## src/rtl/p4_frame_merge_if.sv

```systemverilog
// AXI-Stream link used for the header, payload and merged output streams of p4_frame_merge.
interface p4_frame_merge_if #(
    parameter int DATA_WIDTH = 64,
    parameter int KEEP_WIDTH = (DATA_WIDTH + 7) / 8,
    parameter int ID_WIDTH   = 8,
    parameter int DEST_WIDTH = 8,
    parameter int USER_WIDTH = 1
);
    logic [DATA_WIDTH-1:0] tdata;
    logic [KEEP_WIDTH-1:0] tkeep;
    logic                  tvalid;
    logic                  tready;
    logic                  tlast;
    logic [ID_WIDTH-1:0]   tid;
    logic [DEST_WIDTH-1:0] tdest;
    logic [USER_WIDTH-1:0] tuser;

    modport master (
        output tdata, tkeep, tvalid, tlast, tid, tdest, tuser,
        input  tready
    );

    modport slave (
        input  tdata, tkeep, tvalid, tlast, tid, tdest, tuser,
        output tready
    );
endinterface

```

## src/rtl/p4_frame_merge.sv

```systemverilog
// Re-serialises a header frame followed by its payload frame into one AXI-Stream frame.
// Optional statistics counters are built when P4_FRAME_MERGE_STATS_EN is defined.
module p4_frame_merge #(
    parameter int DATA_WIDTH  = 64,
    parameter bit KEEP_ENABLE = (DATA_WIDTH > 8),
    parameter int KEEP_WIDTH  = (DATA_WIDTH + 7) / 8,
    parameter bit ID_ENABLE   = 1'b0,
    parameter int ID_WIDTH    = 8,
    parameter bit DEST_ENABLE = 1'b0,
    parameter int DEST_WIDTH  = 8,
    parameter bit USER_ENABLE = 1'b1,
    parameter int USER_WIDTH  = 1
) (
    input  logic                  clk,
    input  logic                  rst_n,
    p4_frame_merge_if.slave       s_axis_hdr,
    p4_frame_merge_if.slave       s_axis,
    p4_frame_merge_if.master      m_axis,
    input  logic                  enable,
    output logic                  busy,
    output logic [31:0]           status_frame_count,
    output logic [31:0]           status_error_count
);

    typedef enum logic [1:0] {StIdle, StHdr, StPld} state_e;

    typedef struct packed {
        logic [DATA_WIDTH-1:0] data;
        logic [KEEP_WIDTH-1:0] keep;
        logic                  last;
        logic [ID_WIDTH-1:0]   id;
        logic [DEST_WIDTH-1:0] dest;
        logic [USER_WIDTH-1:0] user;
    } beat_t;

    state_e                state_q, state_d;
    logic [ID_WIDTH-1:0]   id_q, id_d;
    logic [DEST_WIDTH-1:0] dest_q, dest_d;
    logic                  err_q, err_d;

    beat_t main_q, temp_q, in_beat;
    logic  main_valid_q, temp_valid_q;
    logic  in_valid, hdr_ready, pld_ready, in_xfer;

    // Input readiness depends only on registered state: active state and a free skid slot.
    always_comb begin
        state_d   = state_q;
        id_d      = id_q;
        dest_d    = dest_q;
        err_d     = err_q;
        in_valid  = 1'b0;
        in_beat   = '0;
        hdr_ready = 1'b0;
        pld_ready = 1'b0;

        unique case (state_q)
            StIdle: begin
                if (enable && s_axis_hdr.tvalid) begin
                    state_d = StHdr;
                    id_d    = s_axis_hdr.tid;
                    dest_d  = s_axis_hdr.tdest;
                end
            end
            StHdr: begin
                hdr_ready    = !temp_valid_q;
                in_valid     = s_axis_hdr.tvalid;
                in_beat.data = s_axis_hdr.tdata;
                in_beat.keep = KEEP_ENABLE ? s_axis_hdr.tkeep : {KEEP_WIDTH{1'b1}};
                in_beat.last = 1'b0;
                in_beat.id   = ID_ENABLE ? id_q : '0;
                in_beat.dest = DEST_ENABLE ? dest_q : '0;
                in_beat.user = USER_ENABLE ? s_axis_hdr.tuser : '0;
                if (hdr_ready && s_axis_hdr.tvalid) begin
                    err_d = err_q | in_beat.user[0];
                    if (s_axis_hdr.tlast) begin
                        state_d = StPld;
                    end
                end
            end
            StPld: begin
                pld_ready    = !temp_valid_q;
                in_valid     = s_axis.tvalid;
                in_beat.data = s_axis.tdata;
                in_beat.keep = KEEP_ENABLE ? s_axis.tkeep : {KEEP_WIDTH{1'b1}};
                in_beat.last = s_axis.tlast;
                in_beat.id   = ID_ENABLE ? id_q : '0;
                in_beat.dest = DEST_ENABLE ? dest_q : '0;
                in_beat.user = USER_ENABLE ? s_axis.tuser : '0;
                if (s_axis.tlast) begin
                    in_beat.user[0] = in_beat.user[0] | err_q;
                end
                if (pld_ready && s_axis.tvalid && s_axis.tlast) begin
                    state_d = StIdle;
                    err_d   = 1'b0;
                end
            end
            default: state_d = StIdle;
        endcase
    end

    assign in_xfer = in_valid && (hdr_ready || pld_ready);

    always_ff @(posedge clk or negedge rst_n) begin
        if (!rst_n) begin
            state_q <= StIdle;
            id_q    <= '0;
            dest_q  <= '0;
            err_q   <= 1'b0;
        end else begin
            state_q <= state_d;
            id_q    <= id_d;
            dest_q  <= dest_d;
            err_q   <= err_d;
        end
    end

    // Two-entry skid: temp only fills when main is stalled, and input readiness drops
    // while temp is occupied, so an accepted beat always has a slot.
    always_ff @(posedge clk or negedge rst_n) begin
        if (!rst_n) begin
            main_q       <= '0;
            main_valid_q <= 1'b0;
            temp_q       <= '0;
            temp_valid_q <= 1'b0;
        end else if (!main_valid_q || m_axis.tready) begin
            if (temp_valid_q) begin
                main_q       <= temp_q;
                main_valid_q <= 1'b1;
                temp_valid_q <= 1'b0;
            end else begin
                main_valid_q <= in_xfer;
                if (in_xfer) begin
                    main_q <= in_beat;
                end
            end
        end else if (in_xfer) begin
            temp_q       <= in_beat;
            temp_valid_q <= 1'b1;
        end
    end

    assign s_axis_hdr.tready = hdr_ready;
    assign s_axis.tready     = pld_ready;

    assign m_axis.tvalid = main_valid_q;
    assign m_axis.tdata  = main_q.data;
    assign m_axis.tkeep  = main_q.keep;
    assign m_axis.tlast  = main_q.last;
    assign m_axis.tid    = main_q.id;
    assign m_axis.tdest  = main_q.dest;
    assign m_axis.tuser  = main_q.user;

    assign busy = (state_q != StIdle);

`ifdef P4_FRAME_MERGE_STATS_EN
    logic [31:0] frame_cnt_q, err_cnt_q;
    logic        pld_done;

    assign pld_done = pld_ready && s_axis.tvalid && s_axis.tlast;

    always_ff @(posedge clk or negedge rst_n) begin
        if (!rst_n) begin
            frame_cnt_q <= '0;
            err_cnt_q   <= '0;
        end else if (pld_done) begin
            frame_cnt_q <= frame_cnt_q + 32'd1;
            if (in_beat.user[0]) begin
                err_cnt_q <= err_cnt_q + 32'd1;
            end
        end
    end

    assign status_frame_count = frame_cnt_q;
    assign status_error_count = err_cnt_q;
`else
    assign status_frame_count = '0;
    assign status_error_count = '0;
`endif

endmodule

```

## src/flat_wrapper.sv

```systemverilog
// flat-port wrapper written by rule: the top's interface ports become plain ports
module p4_frame_merge_flat 
#(
    parameter int DATA_WIDTH  = 64,
    parameter bit KEEP_ENABLE = (DATA_WIDTH > 8),
    parameter int KEEP_WIDTH  = (DATA_WIDTH + 7) / 8,
    parameter bit ID_ENABLE   = 1'b0,
    parameter int ID_WIDTH    = 8,
    parameter bit DEST_ENABLE = 1'b0,
    parameter int DEST_WIDTH  = 8,
    parameter bit USER_ENABLE = 1'b1,
    parameter int USER_WIDTH  = 1
)
  (clk, rst_n, enable, busy, status_frame_count, status_error_count, s_axis_hdr_tdata, s_axis_hdr_tkeep, s_axis_hdr_tvalid, s_axis_hdr_tlast, s_axis_hdr_tid, s_axis_hdr_tdest, s_axis_hdr_tuser, s_axis_hdr_tready, s_axis_tdata, s_axis_tkeep, s_axis_tvalid, s_axis_tlast, s_axis_tid, s_axis_tdest, s_axis_tuser, s_axis_tready, m_axis_tdata, m_axis_tkeep, m_axis_tvalid, m_axis_tlast, m_axis_tid, m_axis_tdest, m_axis_tuser, m_axis_tready);
  p4_frame_merge_if #(.DATA_WIDTH(DATA_WIDTH), .KEEP_WIDTH(KEEP_WIDTH), .ID_WIDTH(ID_WIDTH), .DEST_WIDTH(DEST_WIDTH), .USER_WIDTH(USER_WIDTH)) s_axis_hdr_i ();
  p4_frame_merge_if #(.DATA_WIDTH(DATA_WIDTH), .KEEP_WIDTH(KEEP_WIDTH), .ID_WIDTH(ID_WIDTH), .DEST_WIDTH(DEST_WIDTH), .USER_WIDTH(USER_WIDTH)) s_axis_i ();
  p4_frame_merge_if #(.DATA_WIDTH(DATA_WIDTH), .KEEP_WIDTH(KEEP_WIDTH), .ID_WIDTH(ID_WIDTH), .DEST_WIDTH(DEST_WIDTH), .USER_WIDTH(USER_WIDTH)) m_axis_i ();
  input  logic clk;
  input  logic rst_n;
  input  logic enable;
  output logic busy;
  output logic [31:0] status_frame_count;
  output logic [31:0] status_error_count;
  input wire logic [$bits(s_axis_hdr_i.tdata)-1:0] s_axis_hdr_tdata;
  input wire logic [$bits(s_axis_hdr_i.tkeep)-1:0] s_axis_hdr_tkeep;
  input wire logic [$bits(s_axis_hdr_i.tvalid)-1:0] s_axis_hdr_tvalid;
  input wire logic [$bits(s_axis_hdr_i.tlast)-1:0] s_axis_hdr_tlast;
  input wire logic [$bits(s_axis_hdr_i.tid)-1:0] s_axis_hdr_tid;
  input wire logic [$bits(s_axis_hdr_i.tdest)-1:0] s_axis_hdr_tdest;
  input wire logic [$bits(s_axis_hdr_i.tuser)-1:0] s_axis_hdr_tuser;
  output wire logic [$bits(s_axis_hdr_i.tready)-1:0] s_axis_hdr_tready;
  input wire logic [$bits(s_axis_i.tdata)-1:0] s_axis_tdata;
  input wire logic [$bits(s_axis_i.tkeep)-1:0] s_axis_tkeep;
  input wire logic [$bits(s_axis_i.tvalid)-1:0] s_axis_tvalid;
  input wire logic [$bits(s_axis_i.tlast)-1:0] s_axis_tlast;
  input wire logic [$bits(s_axis_i.tid)-1:0] s_axis_tid;
  input wire logic [$bits(s_axis_i.tdest)-1:0] s_axis_tdest;
  input wire logic [$bits(s_axis_i.tuser)-1:0] s_axis_tuser;
  output wire logic [$bits(s_axis_i.tready)-1:0] s_axis_tready;
  output wire logic [$bits(m_axis_i.tdata)-1:0] m_axis_tdata;
  output wire logic [$bits(m_axis_i.tkeep)-1:0] m_axis_tkeep;
  output wire logic [$bits(m_axis_i.tvalid)-1:0] m_axis_tvalid;
  output wire logic [$bits(m_axis_i.tlast)-1:0] m_axis_tlast;
  output wire logic [$bits(m_axis_i.tid)-1:0] m_axis_tid;
  output wire logic [$bits(m_axis_i.tdest)-1:0] m_axis_tdest;
  output wire logic [$bits(m_axis_i.tuser)-1:0] m_axis_tuser;
  input wire logic [$bits(m_axis_i.tready)-1:0] m_axis_tready;
  assign s_axis_hdr_i.tdata = s_axis_hdr_tdata;
  assign s_axis_hdr_i.tkeep = s_axis_hdr_tkeep;
  assign s_axis_hdr_i.tvalid = s_axis_hdr_tvalid;
  assign s_axis_hdr_i.tlast = s_axis_hdr_tlast;
  assign s_axis_hdr_i.tid = s_axis_hdr_tid;
  assign s_axis_hdr_i.tdest = s_axis_hdr_tdest;
  assign s_axis_hdr_i.tuser = s_axis_hdr_tuser;
  assign s_axis_hdr_tready = s_axis_hdr_i.tready;
  assign s_axis_i.tdata = s_axis_tdata;
  assign s_axis_i.tkeep = s_axis_tkeep;
  assign s_axis_i.tvalid = s_axis_tvalid;
  assign s_axis_i.tlast = s_axis_tlast;
  assign s_axis_i.tid = s_axis_tid;
  assign s_axis_i.tdest = s_axis_tdest;
  assign s_axis_i.tuser = s_axis_tuser;
  assign s_axis_tready = s_axis_i.tready;
  assign m_axis_tdata = m_axis_i.tdata;
  assign m_axis_tkeep = m_axis_i.tkeep;
  assign m_axis_tvalid = m_axis_i.tvalid;
  assign m_axis_tlast = m_axis_i.tlast;
  assign m_axis_tid = m_axis_i.tid;
  assign m_axis_tdest = m_axis_i.tdest;
  assign m_axis_tuser = m_axis_i.tuser;
  assign m_axis_i.tready = m_axis_tready;
  p4_frame_merge #(.DATA_WIDTH(DATA_WIDTH), .KEEP_ENABLE(KEEP_ENABLE), .KEEP_WIDTH(KEEP_WIDTH), .ID_ENABLE(ID_ENABLE), .ID_WIDTH(ID_WIDTH), .DEST_ENABLE(DEST_ENABLE), .DEST_WIDTH(DEST_WIDTH), .USER_ENABLE(USER_ENABLE), .USER_WIDTH(USER_WIDTH)) u_core (.clk(clk), .rst_n(rst_n), .s_axis_hdr(s_axis_hdr_i), .s_axis(s_axis_i), .m_axis(m_axis_i), .enable(enable), .busy(busy), .status_frame_count(status_frame_count), .status_error_count(status_error_count));
endmodule
```

## config.mk

```make
export PLATFORM = asap7
export DESIGN_NAME = p4_frame_merge_flat
export DESIGN_NICKNAME = d
export VERILOG_FILES = /design/src/rtl/p4_frame_merge_if.sv /design/src/rtl/p4_frame_merge.sv /design/src/flat_wrapper.sv
export SDC_FILE = /design/constraint.sdc
export NUM_CORES = 1
export LEC_CHECK = 0
export BUFFER_PORTS_ARGS = -buffer_cell BUFx2_ASAP7_75t_R
export CORE_MARGIN = 1
export CORE_UTILIZATION = 56
export CORNER = TC
export DETAILED_ROUTE_END_ITERATION = 10
export GPL_ROUTABILITY_DRIVEN = 1
export PLACE_DENSITY_LB_ADDON = 0.08
export SYNTH_ARGS = -nofsm -noshare
export SYNTH_HDL_FRONTEND = slang
export SYNTH_SLANG_ARGS = --single-unit
export TNS_END_PERCENT = 5
```

## constraint.sdc

```tcl
# times in ps, capacitances in fF
create_clock -name clk -period 455 [get_ports clk]
set_input_delay 45.5 -clock clk [delete_from_list [all_inputs] [get_ports clk]]
set_output_delay 45.5 -clock clk [all_outputs]
set_load 2 [all_outputs]
```

## asap7_excerpts/config.mk

```make
# Excerpt of asap7/config.mk
# The design's config.mk overrides what is set with ?=.
export DONT_USE_CELLS          = *x1p*_ASAP7* *xp*_ASAP7*
export DONT_USE_CELLS          += SDF* ICG*
export MIN_ROUTING_LAYER       ?= M2
export MIN_CLK_ROUTING_LAYER   ?= M4
export MAX_ROUTING_LAYER       ?= M7
```

## asap7_excerpts/tech.lef

```lef
# Excerpt of asap7/lef/asap7_tech_1x_201209.lef
LAYER M2
  TYPE ROUTING ;
  DIRECTION HORIZONTAL ;
  WIDTH 0.018 ;
  PITCH 0.045 0.036 ;
END M2
LAYER M3
  TYPE ROUTING ;
  DIRECTION VERTICAL ;
  PITCH 0.036 ;
  WIDTH 0.018 ;
END M3
LAYER M4
  TYPE ROUTING ;
  DIRECTION HORIZONTAL ;
  PITCH 0.048 ;
  WIDTH 0.024 ;
END M4
LAYER M5
  TYPE ROUTING ;
  DIRECTION VERTICAL ;
  PITCH 0.048 ;
  WIDTH 0.024 ;
END M5
LAYER M6
  TYPE ROUTING ;
  DIRECTION HORIZONTAL ;
  PITCH 0.064 ;
  WIDTH 0.032 ;
END M6
LAYER M7
  TYPE ROUTING ;
  DIRECTION VERTICAL ;
  PITCH 0.064 ;
  WIDTH 0.032 ;
  TYPE ROUTING ;
  DIRECTION VERTICAL ;
END M7
# Excerpt of asap7/lef/asap7sc7p5t_28_R_1x_220121a.lef
SITE asap7sc7p5t
  CLASS CORE ;
  SIZE 0.054 BY 0.270 ;
END asap7sc7p5t
```

## asap7_excerpts/setRC.tcl

```tcl
# Excerpt of asap7/setRC.tcl
# Resistance in kohm and capacitance in fF, per um of wire. Final timing uses extracted values instead.
set_layer_rc -layer M2 -resistance 4.62311E-02 -capacitance 1.84542E-01
set_layer_rc -layer M3 -resistance 3.63251E-02 -capacitance 1.53955E-01
set_layer_rc -layer M4 -resistance 2.03083E-02 -capacitance 1.89434E-01
set_layer_rc -layer M5 -resistance 1.93005E-02 -capacitance 1.71593E-01
set_layer_rc -layer M6 -resistance 1.18619E-02 -capacitance 1.76146E-01
set_layer_rc -layer M7 -resistance 1.25311E-02 -capacitance 1.47030E-01
set_wire_rc -signal -resistance 3.23151E-02 -capacitance 1.73323E-01
set_wire_rc -clock -resistance 5.13971E-02 -capacitance 1.44549E-01
```

## asap7_excerpts/cells.lib

```liberty
/* Excerpt of the cell library that the flow read, with its values unchanged. It holds, for a
   selection of cell families, the type with the most total area after synthesis of run 1. Some
   cells of the worst setup path after synthesis of run 1 are included. Delay tables are given for
   some arcs of that path, cut to the rows and columns near its slews and loads. All files have the
   units and conditions of the first. Other cells, attributes and tables are omitted. */
/* asap7/lib/NLDM/asap7sc7p5t_AO_RVT_TT_nldm_211120.lib.gz */
library (asap7sc7p5t_AO_RVT_TT_nldm_211120) {
  delay_model : table_lookup;
  capacitive_load_unit (1,ff);
  leakage_power_unit : "1pW";
  time_unit : "1ps";
  voltage_unit : "1V";
  nom_temperature : 25;
  nom_voltage : 0.7;
  operating_conditions (PVT_0P7V_25C) {
    process : 1;
    temperature : 25;
    voltage : 0.7;
  }
  cell (AO21x1_ASAP7_75t_R) {
    area : 0.08748;
    leakage_power () {
      value : 121.333;
    }
    pin (Y) {
      direction : output;
      function : "(A1 * A2) + (B)";
    }
    pin (A1) {
      direction : input;
      capacitance : 0.556025;
    }
    pin (A2) {
      direction : input;
      capacitance : 0.57002;
    }
    pin (B) {
      direction : input;
      capacitance : 0.570737;
    }
  }
}
/* asap7/lib/NLDM/asap7sc7p5t_INVBUF_RVT_TT_nldm_220122.lib.gz */
library (asap7sc7p5t_INVBUF_RVT_TT_nldm_211120) {
  lu_table_template (delay_template_7x7_x1) {
    variable_1 : input_net_transition;
    variable_2 : total_output_net_capacitance;
  }
  cell (BUFx2_ASAP7_75t_R) {
    area : 0.0729;
    leakage_power () {
      value : 136.426;
    }
    pin (Y) {
      direction : output;
      function : "A";
    }
    pin (A) {
      direction : input;
      capacitance : 0.534279;
    }
  }
  cell (BUFx6f_ASAP7_75t_R) {
    area : 0.1458;
    pin (Y) {
      direction : output;
      function : "A";
      timing () {
        related_pin : "A";
        timing_sense : positive_unate;
        timing_type : combinational;
        cell_fall (delay_template_7x7_x1) {
          index_1 ("5, 10, 20, 40");
          index_2 ("5.76, 11.52");
          values ( \
            "18.1043, 21.8641", \
            "19.9362, 23.7036", \
            "23.4789, 27.2467", \
            "29.6023, 33.501" \
          );
        }
      }
    }
    pin (A) {
      direction : input;
      capacitance : 1.20287;
    }
  }
  cell (INVx1_ASAP7_75t_R) {
    area : 0.04374;
    pin (Y) {
      direction : output;
      function : "!A";
      timing () {
        related_pin : "A";
        timing_sense : negative_unate;
        timing_type : combinational;
        cell_fall (delay_template_7x7_x1) {
          index_1 ("20, 40, 80");
          index_2 ("2.88, 5.76");
          values ( \
            "18.4017, 27.697", \
            "24.5832, 35.049", \
            "33.1966, 47.1425" \
          );
        }
      }
    }
    pin (A) {
      direction : input;
      capacitance : 0.619928;
    }
  }
}
/* asap7/lib/NLDM/asap7sc7p5t_OA_RVT_TT_nldm_211120.lib.gz */
library (asap7sc7p5t_OA_RVT_TT_nldm_211120) {
  cell (OAI22x1_ASAP7_75t_R) {
    area : 0.1458;
    leakage_power () {
      value : 175.944;
    }
    pin (Y) {
      direction : output;
      function : "(!A1 * !A2) + (!B1 * !B2)";
    }
    pin (A1) {
      direction : input;
      capacitance : 1.07027;
    }
    pin (A2) {
      direction : input;
      capacitance : 1.2082;
    }
    pin (B1) {
      direction : input;
      capacitance : 0.978748;
    }
    pin (B2) {
      direction : input;
      capacitance : 1.12179;
    }
  }
}
/* asap7/lib/NLDM/asap7sc7p5t_SEQ_RVT_TT_nldm_220123.lib */
library (asap7sc7p5t_SEQ_RVT_TT_nldm_220123) {
  lu_table_template (delay_template_7x7) {
    variable_1 : input_net_transition;
    variable_2 : total_output_net_capacitance;
  }
  cell (DFFASRHQNx1_ASAP7_75t_R) {
    area : 0.37908;
    leakage_power () {
      value : 288.555;
    }
    pin (QN) {
      direction : output;
      function : "IQN";
      timing () {
        related_pin : "CLK";
        timing_sense : non_unate;
        timing_type : rising_edge;
        cell_rise (delay_template_7x7) {
          index_1 ("5, 10, 20");
          index_2 ("1.44, 2.88, 5.76, 11.52");
          values ( \
            "56.4726, 65.0016, 79.1087, 103.387", \
            "58.1956, 66.7304, 80.8384, 105.117", \
            "61.5683, 70.0939, 84.197, 108.496" \
          );
        }
      }
    }
    pin (CLK) {
      direction : input;
      capacitance : 0.462899;
    }
    pin (D) {
      direction : input;
      capacitance : 0.561679;
    }
    pin (RESETN) {
      direction : input;
      capacitance : 0.73979;
    }
    pin (SETN) {
      direction : input;
      capacitance : 1.07945;
    }
    ff (IQN,IQNN) {
      clear : "!SETN";
      clocked_on : "CLK";
      next_state : "!D";
      preset : "!RESETN";
    }
  }
}
/* asap7/lib/NLDM/asap7sc7p5t_SIMPLE_RVT_TT_nldm_211120.lib.gz */
library (asap7sc7p5t_SIMPLE_RVT_TT_nldm_211120) {
  lu_table_template (delay_template_7x7_x1) {
    variable_1 : input_net_transition;
    variable_2 : total_output_net_capacitance;
  }
  cell (NAND2x1_ASAP7_75t_R) {
    area : 0.08748;
    leakage_power () {
      value : 91.2355;
    }
    pin (Y) {
      direction : output;
      function : "(!A) + (!B)";
      timing () {
        related_pin : "B";
        timing_sense : negative_unate;
        timing_type : combinational;
        cell_rise (delay_template_7x7_x1) {
          index_1 ("10, 20");
          index_2 ("0.72, 1.44");
          values ( \
            "10.162, 13.1686", \
            "13.3084, 16.7799" \
          );
        }
      }
    }
    pin (A) {
      direction : input;
      capacitance : 0.990183;
    }
    pin (B) {
      direction : input;
      capacitance : 0.990331;
    }
  }
}
```

; ---- Use of the excerpt's cells after synthesis of run 1
[synth_cell_usage]
columns = cell_type, n, total_area_um2
row1 = DFFASRHQNx1, 153, 57.999
row2 = AO21x1, 144, 12.597
row3 = OAI22x1, 73, 10.643
row4 = BUFx2, 132, 9.623
row5 = NAND2x1, 79, 6.911
row6 = INVx1, 86, 3.762
row7 = BUFx6f, 5, 0.729
row8 = other types (16), 258, 27.177
row9 = total, 930, 129.441

; ---- Worst setup path after synthesis of run 1, arc by arc
; OpenSTA, ideal clock, no wires.
[synth_launch]
path_kind = register to register
launch_clock_arrival_ps = 0.0
[synth_path_arcs]
columns = cell_type, pins, edges, in_slew_ps, output_load_fF, cell_delay_ps
row1 = DFFASRHQNx1, CLK -> QN, rise -> rise, 0.0, 4.33, 70.4
row2 = INVx1, A -> Y, rise -> fall, 51.4, 3.61, 29.9
row3 = OR4x1, C -> Y, fall -> fall, 34.8, 2.09, 48.9
row4 = AO21x1, A2 -> Y, fall -> fall, 23.6, 2.70, 31.9
row5 = BUFx4f, A -> Y, fall -> fall, 22.6, 8.69, 29.4
row6 = BUFx6f, A -> Y, fall -> fall, 19.3, 9.90, 25.9
row7 = NAND2x1, B -> Y, fall -> rise, 16.0, 0.57, 11.4
row8 = OA21x2, B -> Y, rise -> rise, 17.9, 0.56, 22.5
[synth_capture]
arrival_ps = 270.3
t_required_ps = 436.2
slack_ps = 165.8

==> metrics.json, run 1 <==
{
  "drt_total_wl": {"value": 2.94, "unit": "mm"},
  "sw_frac_of_total": {"value": 37.4, "unit": "%"},
  "coreArea": {"value": 229, "unit": "µm²"},
  "fp-row-count": {"value": 56},
  "fin_crit_sh": {"value": 79.8, "unit": "%"},
  "drt_iter0_drcs": {"value": 247},
  "power_switching": {"value": 931, "unit": "µW"},
  "finalClockSkew": {"value": 5.01, "unit": "ps"},
  "final_period_minus_worst_setup_slack": {"value": 363, "unit": "ps"},
  "cts.hold.buffers_added": {"value": 13},
  "clock_tree_from_tritoncts": {"value": "built"},
  "grt_start_max_net_pins": {"value": 79},
  "pin_count": {"value": 344},
  "report.final.slew_viol_count": {"value": 0},
  "critPathMaxFanout": {"value": 76},
  "cts.sink_count": {"value": 153},
  "floorplan.die.width": {"value": 17.2, "unit": "µm"},
  "m4_length": {"value": 340, "unit": "µm"},
  "route.antenna.remaining_nets": {"value": 0},
  "ys_seq_area_share": {"value": 44.8, "unit": "%"},
  "timing_worst_setup_path_type": {"value": "flop to output pin"},
  "synth.cell_area": {"value": 129, "unit": "µm²"},
  "cellPowerDensity": {"value": 15600, "unit": "nW/µm²"},
  "insertion_delay": {"value": 84, "unit": "ps"},
  "critical_path.max_stage_delay": {"value": 90, "unit": "ps"},
  "place.port_buffers": {"value": 231},
  "final_net_count": {"value": 1528},
  "worstMarginPinSlew": {"value": 238, "unit": "ps"},
  "synth.top_cells.by_area": {"value": "DFFASRHQNx1_ASAP7_75t_R, AO21x1_ASAP7_75t_R, OAI22x1_ASAP7_75t_R"},
  "end_kind": {"value": "output pin"},
  "root_buffer_cell": {"value": "BUFx4_ASAP7_75t_R"},
  "initial_core_util": {"value": 56.4, "unit": "%"},
  "crit_slowest_cell": {"value": "BUFx3_ASAP7_75t_R"},
  "post_drt_via_cell_ratio": {"value": 6.78},
  "ys.warnings.count": {"value": 1},
  "num_antenna_cells": {"value": 0},
  "finish.utilization": {"value": 69.6, "unit": "%"},
  "critical_path_buf_inv_count": {"value": 2},
  "status": {"value": "completed"},
  "route.detailed.drc": {"value": 0},
  "grt_setup_unrepaired": {"value": "no"},
  "drt-wirelength-per-cell": {"value": 2.00, "unit": "µm"},
  "cts.repair_timing.setup_buffer_count": {"value": 0},
  "p_comb_share": {"value": 50.8, "unit": "%"},
  "hold_viol": {"value": 0},
  "cts_resized": {"value": 0},
  "internal-power": {"value": 1.56, "unit": "mW"},
  "final_layout_size_suffix_gt1_share": {"value": 36.8, "unit": "%"},
  "finalSetupTns": {"value": 0, "unit": "ps"},
  "maxSlewHeadroom": {"value": 25.6, "unit": "%"},
  "path_clk_slew": {"value": 16, "unit": "ps"},
  "yosysTopAreaCellShare": {"value": 44.8, "unit": "%"},
  "global_route.usage.total": {"value": 11.6, "unit": "%"},
  "yosysTopAreaCell": {"value": "DFFASRHQNx1_ASAP7_75t_R"},
  "max_cap_viol_count": {"value": 0},
  "worstPathArrival": {"value": 318, "unit": "ps"},
  "cp_cell_sequence": {"value": "BUFx3 -> AND3x1 -> BUFx2"},
  "area_growth": {"value": 23.5, "unit": "%"},
  "gp_congestion": {"value": 0.554},
  "nature_of_the_critical_path_startpoint": {"value": "flop"},
  "wire_length_of_the_first_global_routing_pass": {"value": 4.51, "unit": "mm"},
  "maxClockFrequency": {"value": 2750, "unit": "MHz"},
  "critPathTopFamily": {"value": "buffers and inverters"},
  "detail_route.wirelength.m2": {"value": 1.02, "unit": "mm"},
  "min_path_type": {"value": "input port to flop"},
  "postSynthAreaPerCell": {"value": 0.139, "unit": "µm²"},
  "netlist-cell-type-count": {"value": 23},
  "grt_overflow_total": {"value": 0},
  "synth.ff_latch_count": {"value": 153},
  "route.vias.total": {"value": 9934},
  "p_leak": {"value": 105, "unit": "nW"},
  "die_height": {"value": 17.2, "unit": "µm"},
  "cts_buffer_depth": {"value": 2},
  "m3RoutedLength": {"value": 1.44, "unit": "mm"},
  "vias_in_the_first_global_route": {"value": 9195},
  "share_seq_of_total_power": {"value": 35.2, "unit": "%"},
  "first_pass_iters": {"value": 4},
  "numCtsBuffers": {"value": 17},
  "report.final.setup_viol": {"value": 0},
  "postSynthCellCount": {"value": 930},
  "p_clk_share": {"value": 14.0, "unit": "%"},
  "dpl.hpwl": {"value": 1.93, "unit": "mm"},
  "required": {"value": 410, "unit": "ps"},
  "power.ir.vdd_worst": {"value": 4.06, "unit": "mV"},
  "design.die.area": {"value": 296, "unit": "µm²"},
  "cts_max_level": {"value": 4}
}
cells in the final DEF (no fill, tap or decap), drive strengths merged:
master	n
BUF	333
DFFASRHQN	153
TIEHI	153
AO21	144
INV	96
TIELO	80
NAND2	79
OA21	77
AND2	75
AO22	74
OAI22	73
AND3	8
AOI22	3
OR4	2
OR2	1
NOR2	1
AND4	1
OA22	1
kinds of logic (layout without fill, tap and decap cells):
kind of cell	after synthesis	after routing	share of synthesized area, %
and+or+nand+nor	167	167	11.4
AOI/OAI and AO/OA	372	372	32.0
buffers and inverters	236	429	11.8
other	2	233	0.0676
DFF	153	153	44.8
layout make-up:
cell class | count | area (µm²)
Inverter | 87 | 3.82
Clock inverter | 9 | 0.773
Tie cell | 233 | 10.2
Fill cell | 1306 | 69.6
Clock buffer | 22 | 4.13
Multi-Input combinational cell | 539 | 56.1
Tap cell | 112 | 3.27
Sequential cell | 153 | 58.0
Timing Repair Buffer | 311 | 23.5
worst min-delay path, stage by stage:
cell and delay [ps]:
BUFx2_ASAP7_75t_R 14, AO22x1_ASAP7_75t_R 21, AO21x1_ASAP7_75t_R 21
Yosys cell counts, drive strengths merged:
| cell | number |
|---|---|
| BUF | 149 |
| TIELO | 1 |
| NAND2 | 79 |
| OR2 | 1 |
| OR4 | 2 |
| AOI22 | 3 |
| OA21 | 77 |
| DFFASRHQN | 153 |
| AO21 | 144 |
| AND2 | 75 |
| TIEHI | 1 |
| INV | 87 |
| OAI22 | 73 |
| OA22 | 1 |
| AND3 | 8 |
| AO22 | 74 |
| AND4 | 1 |
| NOR2 | 1 |
routing by layer:
layer | global-route usage [%] | share of wire, % | vias to the layer above
M1 | - | - | 3690
M3 | 22.9 | 49 | 728
M4 | 4.78 | 12 | 195
M7 | 0 | 0 | -
M2 | 26.0 | 35 | 5321
M5 | 3.79 | 4.7 | 0
M6 | 0 | 0 | 0
flip-flops by register name, indices dropped and copies added, names as in the netlist:
| name | count |
|---|---|
| u_core.temp_valid_q | 1 |
| u_core.m_axis.tkeep | 8 |
| u_core.m_axis.tvalid | 1 |
| u_core.m_axis.tuser | 1 |
| u_core.m_axis.tlast | 1 |
| u_core.m_axis.tdata | 64 |
| u_core.err_q | 1 |
| u_core.temp_q | 74 |
| u_core.state_q | 2 |
per-stage QoR:
stage | area, µm² | hold WS (ps) | setup slack [ps] | instances | power (mW)
after global placement | 150 | 56.9 | 107 | 1370 | 2.11
after detailed placement | 150 | 58.6 | 104 | 1370 | 2.13
final | 160 | 3.09 | 91.9 | 1466 | 2.49
after floorplan | 140 | 24.3 | 166 | 1161 | 1.91
after CTS | 156 | 0.0655 | 90.8 | 1414 | 2.48
after global routing | 160 | 0.0255 | 80.1 | 1466 | 2.58
worst paths after layout:
| check | from | endpoint | slack [ps] | cells past startpoint |
|---|---|---|---|---|
| worst max-delay path | u_core.temp_valid_q$_DFFE_PN0P_ | s_axis_hdr_tready | 92 | 3 |
| worst min-delay path | s_axis_hdr_tdata[22] | u_core.m_axis.tdata[22]$_DFFE_PN0P_ | 3 | 3 |
| worst max register to register | u_core.state_q[0]$_DFFE_PN0P_ | u_core.temp_q[20]$_DFFE_PN0P_ | 93 | 6 |
| worst min register to register | u_core.m_axis.tkeep[7]$_DFFE_PN0P_ | u_core.m_axis.tkeep[7]$_DFFE_PN0P_ | 58 | 1 |
| max in group asynchronous | rst_n | u_core.m_axis.tvalid$_DFFE_PN0P_ | 277 | 4 |
| min in group asynchronous | rst_n | u_core.m_axis.tdata[27]$_DFFE_PN0P_ | 12 | 3 |
power by group through the flow:
stage / clock network (mW) / registers, mW / logic, mW
after global routing: 0.366 / 0.888 / 1.33
after CTS: 0.353 / 0.877 / 1.25
after global placement: 0 / 0.883 / 1.23
after floorplan: 0 / 0.868 / 1.04
after detailed placement: 0 / 0.886 / 1.24
final: 0.350 / 0.877 / 1.26
Power figures use the tool's default switching activity.
==> run 2, diff against run 1 <==
--- a/config.mk
+++ b/config.mk
@@ -7,7 +7,7 @@
 export LEC_CHECK = 0
 export BUFFER_PORTS_ARGS = -buffer_cell BUFx2_ASAP7_75t_R
 export CORE_MARGIN = 1
-export CORE_UTILIZATION = 56
+export CORE_UTILIZATION = 52
 export CORNER = TC
 export DETAILED_ROUTE_END_ITERATION = 10
 export GPL_ROUTABILITY_DRIVEN = 1
==> constraint.sdc (replaced) <==
# times in ps, capacitances in fF
create_clock -name clk -period 380 [get_ports clk]
set_input_delay 38 -clock clk [delete_from_list [all_inputs] [get_ports clk]]
set_output_delay 38 -clock clk [all_outputs]
set_load 2 [all_outputs]
==> run 2 against run 1 <==
Effect of this change: count of clock-buffer cells in the layout is 1 lower; total power is 23% higher; sequential power is 20% higher; clock skew is 0.19 ps higher; global-route usage is 0.22 points lower; routed wire length is 2.9% higher; largest power group unchanged; highest routed layer unchanged.
==> metrics.json, run 2 (synthesized netlist as in run 1, its figures left out) <==
{
  "numCtsBuffers": {"value": 17},
  "power.ir.vdd_worst": {"value": 6.26, "unit": "mV"},
  "num_antenna_cells": {"value": 0},
  "p_comb_share": {"value": 52.3, "unit": "%"},
  "pin_count": {"value": 344},
  "die_height": {"value": 17.8, "unit": "µm"},
  "combined_flip_flop_and_latch_cell_area": {"value": 58.0, "unit": "µm²"},
  "drt_iter0_drcs": {"value": 169},
  "status": {"value": "completed"},
  "cts.hold.buffers_added": {"value": 146},
  "power_switching": {"value": 1.13, "unit": "mW"},
  "place_area": {"value": 150, "unit": "µm²"},
  "critPathMaxFanout": {"value": 76},
  "route.vias.total": {"value": 10400},
  "multi_input_area": {"value": 56.1, "unit": "µm²"},
  "layout_common_cells": {"value": "BUFx2_ASAP7_75t_R, DFFASRHQNx1_ASAP7_75t_R, TIEHIx1_ASAP7_75t_R"},
  "grt_setup_unrepaired": {"value": "no"},
  "layout_commonest_cell": {"value": "BUFx2_ASAP7_75t_R"},
  "finalSetupTns": {"value": 0, "unit": "ps"},
  "filler_cell_count": {"value": 1427},
  "setup.reg_to_reg.worst_slack": {"value": 5, "unit": "ps"},
  "min_path_type": {"value": "input port to flop"},
  "dpl.hpwl": {"value": 1.90, "unit": "mm"},
  "max_cap_viol_count": {"value": 0},
  "required": {"value": 444, "unit": "ps"},
  "reg2reg_launch_point": {"value": "u_core.state_q[0]$_DFFE_PN0P_"},
  "final_layout_size_suffix_gt1_share": {"value": 40.7, "unit": "%"},
  "final_net_count": {"value": 1619},
  "nature_of_the_critical_path_startpoint": {"value": "flop"},
  "largest_register_ff_count": {"value": 74},
  "maxClockFrequency": {"value": 2660, "unit": "MHz"},
  "wire_length_of_the_first_global_routing_pass": {"value": 4.76, "unit": "mm"},
  "post_drt_via_cell_ratio": {"value": 6.64},
  "final_period_minus_worst_setup_slack": {"value": 375, "unit": "ps"},
  "timing_worst_setup_path_type": {"value": "flop to flop"},
  "worst_r2r_endpoint": {"value": "u_core.temp_q[39]$_DFFE_PN0P_"},
  "vias_in_the_first_global_route": {"value": 9845},
  "sw_frac_of_total": {"value": 37.0, "unit": "%"},
  "global_route.usage.total": {"value": 11.4, "unit": "%"},
  "route.detailed.drc": {"value": 0},
  "critical_path.endpoint": {"value": "u_core.temp_q[39]$_DFFE_PN0P_"},
  "root_buffer_cell": {"value": "BUFx4_ASAP7_75t_R"},
  "grt_start_max_net_pins": {"value": 77},
  "p_clk_share": {"value": 13.6, "unit": "%"},
  "coreArea": {"value": 246, "unit": "µm²"},
  "report.final.slew_viol_count": {"value": 0},
  "route.antenna.remaining_nets": {"value": 0},
  "cts_resized": {"value": 0},
  "m3RoutedLength": {"value": 1.43, "unit": "mm"},
  "fraction_of_m2_tracks_used_by_global_routing": {"value": 25.6, "unit": "%"},
  "gp_congestion": {"value": 0.536},
  "place.port_buffers": {"value": 231},
  "maxSlewHeadroom": {"value": 22.9, "unit": "%"},
  "cts_max_level": {"value": 4},
  "fin_hold_ws": {"value": 3.06, "unit": "ps"},
  "cts.sink_count": {"value": 153},
  "worst_r2r_path_depth": {"value": 6},
  "internal-power": {"value": 1.93, "unit": "mW"},
  "max_flop_register": {"value": "u_core.temp_q"},
  "design.die.area": {"value": 316, "unit": "µm²"},
  "drt-wirelength-per-cell": {"value": 1.94, "unit": "µm"},
  "detail_route.wirelength.m2": {"value": 1.07, "unit": "mm"},
  "clock_tree_from_tritoncts": {"value": "built"},
  "worstPathArrival": {"value": 439, "unit": "ps"},
  "cts.repair_timing.setup_buffer_count": {"value": 0},
  "grt.m3_usage": {"value": 22.4, "unit": "%"},
  "end_kind": {"value": "flop"},
  "finalClockSkew": {"value": 5.19, "unit": "ps"},
  "report.final.setup_viol": {"value": 0},
  "share_seq_of_total_power": {"value": 34.1, "unit": "%"},
  "first_pass_iters": {"value": 4},
  "floorplan.die.width": {"value": 17.8, "unit": "µm"},
  "cts_buffer_depth": {"value": 2},
  "worstMarginPinSlew": {"value": 247, "unit": "ps"},
  "cellPowerDensity": {"value": 18400, "unit": "nW/µm²"},
  "m4_length": {"value": 354, "unit": "µm"},
  "timing.hold.worst.start": {"value": "s_axis_tdata[54]"},
  "worstSetupStartpoint": {"value": "u_core.state_q[0]$_DFFE_PN0P_"},
  "hold_viol": {"value": 0},
  "insertion_delay": {"value": 83, "unit": "ps"},
  "fp-row-count": {"value": 58},
  "initial_core_util": {"value": 52.6, "unit": "%"},
  "drt_total_wl": {"value": 3.02, "unit": "mm"},
  "path_clk_slew": {"value": 15, "unit": "ps"},
  "grt_m4_use": {"value": 4.40, "unit": "%"},
  "final_area": {"value": 166, "unit": "µm²"},
  "fin_crit_sh": {"value": 98.8, "unit": "%"},
  "p_leak": {"value": 112, "unit": "nW"},
  "finish.utilization": {"value": 67.7, "unit": "%"},
  "grt_busiest_layer": {"value": "M2"},
  "area_growth": {"value": 28.6, "unit": "%"},
  "grt_overflow_total": {"value": 0}
}
[run 2: cell count changes in the layout (fill, tap and decap cells not counted), sizes merged]
cell / change
BUF: +90
[run 2: worst max-delay path, cell delays in order, from the launching register on]
cell,delay (ps)
DFFASRHQNx1_ASAP7_75t_R,79
INVx1_ASAP7_75t_R,35
OR4x1_ASAP7_75t_R,53
AO21x2_ASAP7_75t_R,33
BUFx6f_ASAP7_75t_R,32
NAND2x1_ASAP7_75t_R,37
OA21x2_ASAP7_75t_R,27
[run 2: worst min path at each step]
stage	to	depth (start not counted)
2_1_floorplan	u_core.err_q$_DFFE_PN0P_	0
3_3_place_gp	u_core.m_axis.tuser$_DFFE_PN0P_	1
3_5_place_dp	u_core.m_axis.tdata[63]$_DFFE_PN0P_	1
4_1_cts	u_core.m_axis.tdata[15]$_DFFE_PN0P_	3
5_1_grt	u_core.temp_q[65]$_DFFE_PN0P_	3
6_report	u_core.temp_q[80]$_DFFE_PN0P_	3
[run 2: cell type report]
| class | instances | area share [%] |
|---|---|---|
| clock inverter | 9 | 0.473 |
| tie | 233 | 6.12 |
| timing repair buffer | 402 | 18.1 |
| inverter | 87 | 2.29 |
| clock buffer | 21 | 2.43 |
| tap | 116 | 2.03 |
| multi-input combinational | 539 | 33.7 |
| sequential | 153 | 34.8 |
[run 2: per-stage QoR]
stage               total power, mW  setup WS, ps  std cells
CTS                            3.07          19.2       1549
finish                         3.07          4.74       1560
global route                   3.18          5.75       1560
floorplan                      2.29          90.8       1161
global placement               2.54          37.9       1373
detailed placement             2.55          34.1       1373
[run 2: routing by layer]
metal / up-vias / share of wire [%]
M1: 3871 / -
M7: - / 0
M2: 5545 / 35
M3: 756 / 47
M5: 0 / 5.4
M4: 187 / 12
M6: 0 / 0
[run 2: power groups by stage]
stage | Combinational (mW) | Clock, mW | Sequential, mW
2_1_floorplan | 1.25 | 0 | 1.04
3_5_place_dp | 1.49 | 0 | 1.06
5_1_grt | 1.68 | 0.435 | 1.06
3_3_place_gp | 1.48 | 0 | 1.05
6_report | 1.60 | 0.417 | 1.05
4_1_cts | 1.60 | 0.420 | 1.05
==> run 3, diff against run 2 <==
--- a/config.mk
+++ b/config.mk
@@ -6,6 +6,7 @@
 export NUM_CORES = 1
 export LEC_CHECK = 0
 export BUFFER_PORTS_ARGS = -buffer_cell BUFx2_ASAP7_75t_R
+export CORE_ASPECT_RATIO = 0.8
 export CORE_MARGIN = 1
 export CORE_UTILIZATION = 52
 export CORNER = TC
==> constraint.sdc (replaced) <==
# times in ps, capacitances in fF
create_clock -name clk -period 380 [get_ports clk]
set_input_delay 76 -clock clk [delete_from_list [all_inputs] [get_ports clk]]
set_output_delay 76 -clock clk [all_outputs]
set_load 2 [all_outputs]
==> run 3 against run 2 <==
Effect of this change: design area shrank 6.3%; core utilization shrank 3.3 points; clock power increased by 5.3%; sequential power is essentially flat; sequential share of layout area grew 2.3 points; total power fell by 2.0%; routed wire length fell by 3.5%; largest power group unchanged.
==> metrics.json, run 3 (synthesized netlist as in run 1, its figures left out) <==
{
  "worstPathArrival": {"value": 286, "unit": "ps"},
  "p_clk_share": {"value": 14.6, "unit": "%"},
  "timing_worst_setup_path_type": {"value": "flop to output pin"},
  "dpl_worst_slack": {"value": 64.9, "unit": "ps"},
  "fin_ws": {"value": 18.1, "unit": "ps"},
  "wire_length_of_the_first_global_routing_pass": {"value": 4.54, "unit": "mm"},
  "power_switching": {"value": 1.12, "unit": "mW"},
  "worstMarginPinSlew": {"value": 175, "unit": "ps"},
  "cts.hold.buffers_added": {"value": 0},
  "cts_max_level": {"value": 4},
  "gp_congestion": {"value": 0.545},
  "global_route.usage.total": {"value": 11.0, "unit": "%"},
  "cts.repair_timing.setup_buffer_count": {"value": 0},
  "required": {"value": 304, "unit": "ps"},
  "report.final.slew_viol_count": {"value": 0},
  "share_seq_of_total_power": {"value": 34.8, "unit": "%"},
  "fp-row-count": {"value": 51},
  "layout_common_cells": {"value": "BUFx2_ASAP7_75t_R, DFFASRHQNx1_ASAP7_75t_R, TIEHIx1_ASAP7_75t_R"},
  "final_net_count": {"value": 1470},
  "power.ir.vdd_worst": {"value": 5.50, "unit": "mV"},
  "path_clk_slew": {"value": 17, "unit": "ps"},
  "largest_register_ff_count": {"value": 74},
  "post-layout-total-power": {"value": 3.01, "unit": "mW"},
  "num_antenna_cells": {"value": 0},
  "grt_start_max_net_pins": {"value": 90},
  "hold_viol": {"value": 0},
  "place_area": {"value": 151, "unit": "µm²"},
  "root_buffer_cell": {"value": "BUFx4_ASAP7_75t_R"},
  "final_layout_size_suffix_gt1_share": {"value": 34.0, "unit": "%"},
  "finalSetupTns": {"value": 0, "unit": "ps"},
  "p_comb_share": {"value": 50.7, "unit": "%"},
  "initial_core_util": {"value": 53.4, "unit": "%"},
  "max_flop_register": {"value": "u_core.temp_q"},
  "post_drt_via_cell_ratio": {"value": 6.93},
  "final_area": {"value": 156, "unit": "µm²"},
  "insertion_delay": {"value": 86, "unit": "ps"},
  "design.die.area": {"value": 316, "unit": "µm²"},
  "nature_of_the_critical_path_startpoint": {"value": "flop"},
  "die_height": {"value": 16.1, "unit": "µm"},
  "layout_commonest_cell": {"value": "BUFx2_ASAP7_75t_R"},
  "route.vias.total": {"value": 9686},
  "area_growth": {"value": 20.5, "unit": "%"},
  "sw_frac_of_total": {"value": 37.2, "unit": "%"},
  "grt_overflow_total": {"value": 0},
  "critPathMaxFanout": {"value": 76},
  "internal-power": {"value": 1.89, "unit": "mW"},
  "maxClockFrequency": {"value": 2760, "unit": "MHz"},
  "status": {"value": "completed"},
  "numCtsBuffers": {"value": 17},
  "end_kind": {"value": "output pin"},
  "drt_iter0_drcs": {"value": 201},
  "filler_cell_count": {"value": 1359},
  "report.final.setup_viol": {"value": 0},
  "drt-wirelength-per-cell": {"value": 2.09, "unit": "µm"},
  "route.antenna.remaining_nets": {"value": 0},
  "p_leak": {"value": 102, "unit": "nW"},
  "max_cap_viol_count": {"value": 0},
  "cellPowerDensity": {"value": 19300, "unit": "nW/µm²"},
  "cts_resized": {"value": 1},
  "final_period_minus_worst_setup_slack": {"value": 362, "unit": "ps"},
  "finalClockSkew": {"value": 6.24, "unit": "ps"},
  "min_path_type": {"value": "input port to asynchronous set/reset pin"},
  "cts.sink_count": {"value": 153},
  "coreArea": {"value": 242, "unit": "µm²"},
  "first_pass_iters": {"value": 4},
  "floorplan.die.width": {"value": 19.6, "unit": "µm"},
  "maxSlewHeadroom": {"value": 45.3, "unit": "%"},
  "numPlacedInstances": {"value": 1367},
  "vias_in_the_first_global_route": {"value": 9213},
  "route.detailed.drc": {"value": 0},
  "fin_crit_sh": {"value": 95.2, "unit": "%"},
  "clock_tree_from_tritoncts": {"value": "built"},
  "place.port_buffers": {"value": 231},
  "cts_buffer_depth": {"value": 2},
  "final_cell_count_without_fillers": {"value": 1398},
  "drt_total_wl": {"value": 2.92, "unit": "mm"},
  "grt_setup_unrepaired": {"value": "no"},
  "pin_count": {"value": 344},
  "dpl.hpwl": {"value": 1.98, "unit": "mm"}
}
==> run 3: changes by cell type in the layout (fill, tap and decap cells not counted) <==
cell and delta:
BUFx5_ASAP7_75t_R +1, BUFx8_ASAP7_75t_R +1, INVx5_ASAP7_75t_R +1, INVx4_ASAP7_75t_R -3, INVx3_ASAP7_75t_R -1, INVx6_ASAP7_75t_R +1, BUFx3_ASAP7_75t_R +3, BUFx2_ASAP7_75t_R -156
BUFx6f_ASAP7_75t_R +2, BUFx10_ASAP7_75t_R +3
==> run 3: power by group through the flow <==
| stage | clock network, mW | logic, mW | registers (mW) |
|---|---|---|---|
| 6_report | 0.439 | 1.52 | 1.04 |
| 5_1_grt | 0.457 | 1.60 | 1.06 |
| 4_1_cts | 0.442 | 1.53 | 1.04 |
| 3_5_place_dp | 0 | 1.52 | 1.06 |
| 3_3_place_gp | 0 | 1.51 | 1.05 |
| 2_1_floorplan | 0 | 1.25 | 1.04 |
==> run 3: per-layer routing <==
metal | routed length (µm) | vias up | GRT usage, %
M6 | 0 | 0 | 0
M3 | 1340 | 762 | 21.0
M2 | 1040 | 5170 | 25.0
M7 | 0 | - | 0
M5 | 172 | 0 | 4.07
M4 | 364 | 180 | 4.45
M1 | - | 3574 | -
==> run 3: layout make-up <==
cell class                 count  area (µm²)  share of cell area, %
tap                          102        2.97                   1.91
sequential                   153        58.0                   37.2
clock buffer                  24        4.51                   2.89
clock inverter                 7       0.671                  0.430
timing repair buffer         253        19.8                   12.7
tie                          233        10.2                   6.53
inverter                      87        3.82                   2.45
multi-input combinational    539        56.1                   36.0
==> run 3: per-stage QoR <==
stage / util, % / hold slack [ps]
2_1_floorplan: - / 54.8
3_3_place_gp: 62.2 / 56.7
3_5_place_dp: 62.2 / 57.3
4_1_cts: 64.4 / 18.7
5_1_grt: 64.4 / 2.74
6_report: 64.4 / 9.52
==> run 3: final timing paths <==
check | start | end | slack (ps) | depth (start not counted)
max | u_core.temp_valid_q$_DFFE_PN0P_ | s_axis_tready | 18 | 3
min reg2reg | u_core.m_axis.tuser$_DFFE_PN0P_ | u_core.m_axis.tuser$_DFFE_PN0P_ | 57 | 1
max reg2reg | u_core.temp_valid_q$_DFFE_PN0P_ | u_core.temp_q[84]$_DFFE_PN0P_ | 39 | 6
min | rst_n | u_core.temp_q[81]$_DFFE_PN0P_ | 10 | 1
min in group clk | enable | u_core.state_q[0]$_DFFE_PN0P_ | 27 | 3
max in group asynchronous | rst_n | u_core.m_axis.tdata[25]$_DFFE_PN0P_ | 241 | 2
==> run 3: critical path: stages (launching register included) <==
cell,delay (ps)
DFFASRHQNx1_ASAP7_75t_R,63
BUFx5_ASAP7_75t_R,70
AND3x1_ASAP7_75t_R,41
BUFx2_ASAP7_75t_R,23
